## config.mk

```make
export PLATFORM = asap7
export DESIGN_NAME = rand_req_arbiter
export DESIGN_NICKNAME = d
export VERILOG_FILES = /design/src/rtl/rand_pkg.sv /design/src/rtl/rand_req_arbiter_lfsr6.sv /design/src/rtl/rand_req_arbiter.sv
export SDC_FILE = /design/constraint.sdc
export NUM_CORES = 1
export LEC_CHECK = 0
export BUFFER_PORTS_ARGS = -buffer_cell BUFx2_ASAP7_75t_R
export CORE_UTILIZATION = 57
export CORNER = TC
export DETAILED_ROUTE_END_ITERATION = 10
export GPL_TIMING_DRIVEN = 0
export PLACE_DENSITY = 0.79
export SKIP_CTS_REPAIR_TIMING = 1
export SLEW_MARGIN = 20
export SYNTH_ARGS = -nofsm -noshare
export SYNTH_HDL_FRONTEND = slang
export SYNTH_HIERARCHICAL = 1
export SYNTH_MINIMUM_KEEP_SIZE = 0
export SYNTH_SLANG_ARGS = --single-unit
```

## constraint.sdc

```tcl
# times in ps, capacitances in fF
create_clock -name clk -period 356 [get_ports clk]
set_input_delay 17.8 -clock clk [delete_from_list [all_inputs] [get_ports clk]]
set_output_delay 17.8 -clock clk [all_outputs]
set_load 1 [all_outputs]
```

## src/rtl/rand_pkg.sv

```systemverilog
// rand_pkg: shared types and constants for the random-request arbiter and its LFSR.
package rand_pkg;
    typedef enum logic [1:0] {IDLE, DRAW, RESP} rand_state_t;
    localparam int LFSR_W = 6;
    localparam logic [LFSR_W-1:0] LFSR_SEED = 6'h3F;
    localparam int TAP_HI = 5;
    localparam int TAP_LO = 4;
endpackage

```

## src/rtl/rand_req_arbiter_lfsr6.sv

```systemverilog
// lfsr6: free-running 6-bit Fibonacci LFSR (x^6+x^5+1) with seed load.
module lfsr6
    import rand_pkg::*;
(
    input  logic              clk,
    input  logic              rst,
    input  logic              load,
    input  logic [LFSR_W-1:0] seed,
    output logic [LFSR_W-1:0] q
);
    // A zero seed would lock the register, so it maps to the reset seed.
    always_ff @(posedge clk)
        if (rst) q <= LFSR_SEED;
        else if (load) q <= (seed == '0) ? LFSR_SEED : seed;
        else q <= {q[LFSR_W-2:0], q[TAP_HI] ^ q[TAP_LO]};
endmodule

```

## src/rtl/rand_req_arbiter.sv

```systemverilog
// rand_req_arbiter: round-robin access to a shared LFSR with bounded rejection sampling.
module rand_req_arbiter
    import rand_pkg::*;
#(
    parameter int N_REQ     = 4,
    parameter int MAX_TRIES = 8
) (
    input  logic                 clk,
    input  logic                 rst,
    input  logic [N_REQ-1:0]     req,
    input  logic [6*N_REQ-1:0]   req_max,
    input  logic                 seed_valid,
    input  logic [LFSR_W-1:0]    seed,
    output logic [N_REQ-1:0]     ack,
    output logic [LFSR_W-1:0]    rsp_value,
    output logic                 rsp_fail,
    output logic                 busy,
    output logic [LFSR_W-1:0]    lfsr_q
);
    localparam int IW = $clog2(N_REQ);
    rand_state_t state;
    logic [IW-1:0] rr_ptr, winner, pick;
    logic [LFSR_W-1:0] max_q, pick_max;
    logic [3:0] tries;
    logic [N_REQ-1:0] win_hot;
    lfsr6 u_lfsr (
        .clk  (clk),
        .rst  (rst),
        .load (seed_valid && state == IDLE),
        .seed (seed),
        .q    (lfsr_q)
    );
    // Scan offsets from farthest to nearest so the requester closest to rr_ptr wins.
    always_comb begin
        pick = rr_ptr;
        pick_max = '0;
        for (int k = N_REQ - 1; k >= 0; k--)
            for (int i = 0; i < N_REQ; i++)
                if (i == (int'(rr_ptr) + k) % N_REQ && req[i]) begin
                    pick = IW'(i);
                    pick_max = req_max[6*i +: 6];
                end
    end
    assign win_hot = {{(N_REQ-1){1'b0}}, 1'b1} << winner;
    assign busy = state != IDLE;
    always_ff @(posedge clk)
        if (rst) begin
            state <= IDLE;
            rr_ptr <= '0;
            winner <= '0;
            max_q <= '0;
            tries <= '0;
            ack <= '0;
            rsp_value <= '0;
            rsp_fail <= 1'b0;
        end else begin
            ack <= '0;
            case (state)
                IDLE: if (|req) begin
                    winner <= pick;
                    max_q <= pick_max;
                    tries <= '0;
                    state <= DRAW;
                end
                DRAW: if (lfsr_q <= max_q) begin
                    rsp_value <= lfsr_q;
                    rsp_fail <= 1'b0;
                    ack <= win_hot;
                    state <= RESP;
                end else begin
                    tries <= tries + 4'd1;
                    if (tries + 4'd1 == 4'(MAX_TRIES)) begin
                        rsp_value <= '0;
                        rsp_fail <= 1'b1;
                        ack <= win_hot;
                        state <= RESP;
                    end
                end
                RESP: begin
                    rr_ptr <= (winner == IW'(N_REQ - 1)) ? '0 : winner + 1'b1;
                    state <= IDLE;
                end
                default: state <= IDLE;
            endcase
        end
endmodule

```

==> summary.txt <==
Clocking
  • Sink Count: 33
  • Cts bufs inserted: 5
  • CTS H-tree depth: 2
  • TritonCTS clock tree: done
  • Clk buf depth: 2
  • Clock Pin Slew Worst Setup and Hold Paths: 32 ps
  • Worst-skew pair later-pin latency: 52 ps
  • Root Buffer Master: BUFx2

Worst setup path
  • Setup crit end kind: flip-flop
  • WP data required: 404 ps
  • Worst-path fanout max: 10
  • Reg2reg setup slack: 18 ps
  • Crit-path cells: INVx1 > BUFx2 > NAND2x1 > AO21x1 > INVx1 > AO221x1 > OA211x2 > OA211x2
  • Critical path arrival: 386 ps
  • Critical path's largest stage delay: 81 ps
  • Buffers & Inverters on Critical Path: 3
  • CP Launch Type: flip-flop
  • CP Class: flip-flop to flip-flop
  • CP max stage cell: DFFHQNx1
  • Cell family with most CP delay: compound AO/OA/AOI/OAI gates

Placement
  • Post-placement cell count: 456
  • Global placer's final weighted congestion: 0.569
  • Post-DP HPWL: 755 um
  • Port Buffer Count: 52

Global route
  • Vias in the first global route: 3,326
  • First-pass GRT wire length: 1540 um
  • Largest net degree at the start of global routing: 11
  • Gr ovfl total: 0
  • Total track usage: 10.9%

Timing
  • Setup violations, final: 0
  • RSZ-0062 raised after global routing: no
  • Fmax: 2.96 GHz
  • Final Skew: 4.74 ps
  • Fin. Hold Viols: 0
  • Final min period: 338 ps
  • Max-slew headroom: 77.9%
  • Worst Tran Pin Value: 70.6 ps
  • Fin crit share: 95.0%
  • Slew Limit Fails: 0
  • Setup TNS: 0 ps

Finish
  • Fin cells: 464
  • Nets@finish: 440
  • Sequential cell area: 9.62 um2
  • Share of layout cells above drive strength 1: 40.6%
  • Multi-input gate area: 26.0 um2
  • Synth-to-Final Area Change: 15.7%
  • Number of fill cells: 413
  • ANT cells: 0

Route
  • Antenna Nets Post-Route: 0
  • TritonRoute pass-1 iters: 4
  • DRC: 0
  • Drt first-iter violations: 94
  • Routed WL: 947 um
  • Post-route M2 wirelength: 311 um
  • Vias per cell: 7.69
  • M3 wire length: 477 um
  • DR WL/cell: 2.04 um
  • M4 WL: 119 um
  • Via count: 3,567

Synth
  • Post-synthesis sequential area ratio: 24.6%
  • Netlist cell types: 32
  • Adder-cell share of the synthesized area: 0%
  • Complex-gate fraction of the synthesized area: 35.6%
  • Largest family of logic cells by synthesized area: compound AO/OA/AOI/OAI gates
  • Cells after Synth: 344
  • Async SR Flop Fraction: 0%
  • Mapped Avg Cell Area: 0.114 um2
  • Mapped Area: 39.2 um2
  • Synth Register Bits: 33
  • Yosys warning count: 33
  • Simple-gate share of the synthesized area: 29.9%
  • Post-synthesis xor/xnor area fraction: 0.818%
  • Main synth FF type: DFFHQNx1
  • Mapped Nets: 381

Floorplan
  • Die height: 10.3 um
  • Initial core utilization: 58.6%
  • Rows: 30
  • # IOs: 55
  • Die ar.: 106 um2
  • Core box area: 66.9 um2
  • Die W: 10.3 um

Run
  • Total of max-cap violations: 0

Hold path
  • Hold crit path type: primary input to flip-flop

Power and ir drop
  • Lkg Pwr: 40.6 nW
  • VDD IR max: 1.65 mV
  • PwrDens: 5820 mW/mm2

Outcome
  • Outcome: complete, no violations
[power by group]
group          switching [mW]  leakage (nW)  total, mW  internal (mW)
Clock                  0.0368         0.622     0.0601         0.0232
Combinational          0.0395          32.6     0.0815         0.0420
Sequential            0.00481          7.31      0.122          0.118
Total                  0.0812          40.6      0.264          0.183
[placed cells by master (no fill, tap or decap), types with 5 or more instances in the layout]
master and count:
AND4x1 14, AO22x1 5, AND2x2 13, AO221x1 13
AO32x1 10, OA21x2 32, OA211x2 17, AND3x1 25
INVx1 40, DFFHQNx1 33, AO21x1 18, OR3x1 33
AOI21x1 10, OR4x1 7, BUFx2 75, NAND2x1 24
OA22x2 7
[per-stage QoR]
step,power (mW),util (%),hold slack [ps],worst slack [ps],cell area (um2)
after global routing,0.272,67.8,2.98,13.1,45.4
after floorplan,0.188,-,41.4,56.1,39.2
after global placement,0.207,66.8,64.3,32.9,44.7
after detailed placement,0.208,66.8,65.0,34.1,44.7
after CTS,0.264,67.8,3.77,24.9,45.4
final,0.264,67.8,4.60,17.6,45.4
[synth_stat cells (2+ instances only)]
master	n	area share (%)
AND2x2	13	2.9
AND3x1	25	5.6
AND4x1	14	3.6
AO21x1	18	4.0
AO221x1	13	4.8
AO22x1	5	1.7
AO32x1	10	3.0
AOI211x1	2	0.89
AOI21x1	10	3.0
BUFx2	17	3.2
BUFx3	4	0.89
DFFHQNx1	33	25
INVx1	40	4.5
NAND2x1	24	5.4
NOR2x1	4	0.89
OA211x2	17	5.1
OA21x2	32	8.3
OA222x2	2	0.89
OA22x2	7	2.6
OR2x2	3	0.67
OR3x1	33	7.4
OR4x1	7	1.8
XOR2x2	2	0.82
[flip-flops by register name, indices dropped and copies added (netlist names)]
signal     flops
u_lfsr/q       6
max_q          6
ack            4
tries          4
rr_ptr         2
rsp_value      6
winner         2
state          2
rsp_fail       1
[per-layer routing]
layer,global-route usage (%),vias up,share of wire [%]
M1,-,1401,-
M2,22.6,1809,33
M3,23.6,313,50
M4,2.51,44,13
M5,3.70,0,4.0
M6,0,0,0
M7,0,-,0
[area by class of cell]
class,instances,area share [%]
inverters,41,3.99
well taps,60,3.86
plain buffers,22,3.83
multi-input cells,248,57.4
flip-flops and latches,33,21.2
clock inverters,1,0.161
clock buffers,7,1.22
repair buffers,52,8.36
[kinds of logic after synthesis]
group,Yosys count
compound gates,119
buf+inv,63
simple gates,127
flops,33
xor+xnor,2
[worst paths after layout]
kind | from | end | depth (start not counted)
worst max-delay path | rr_ptr[0]$_SDFFE_PP0P_ | max_q[2]$_SDFFE_PP0P_ | 8
worst min-delay path | seed[4] | u_lfsr/q[1]$_SDFF_PP1_ | 3
worst max register to register | rr_ptr[0]$_SDFFE_PP0P_ | max_q[2]$_SDFFE_PP0P_ | 8
worst min register to register | rsp_value[0]$_SDFFE_PP0P_ | rsp_value[0]$_SDFFE_PP0P_ | 2
[worst register-to-register path: stages (launching register included)]
cell and delay (ps):
DFFHQNx1 81, INVx1 47, BUFx2 48, NAND2x1 20, AO21x1 28, INVx1 15, AO221x1 32, OA211x2 31
OA211x2 32
No activity file was read; power rests on OpenSTA's default activity.
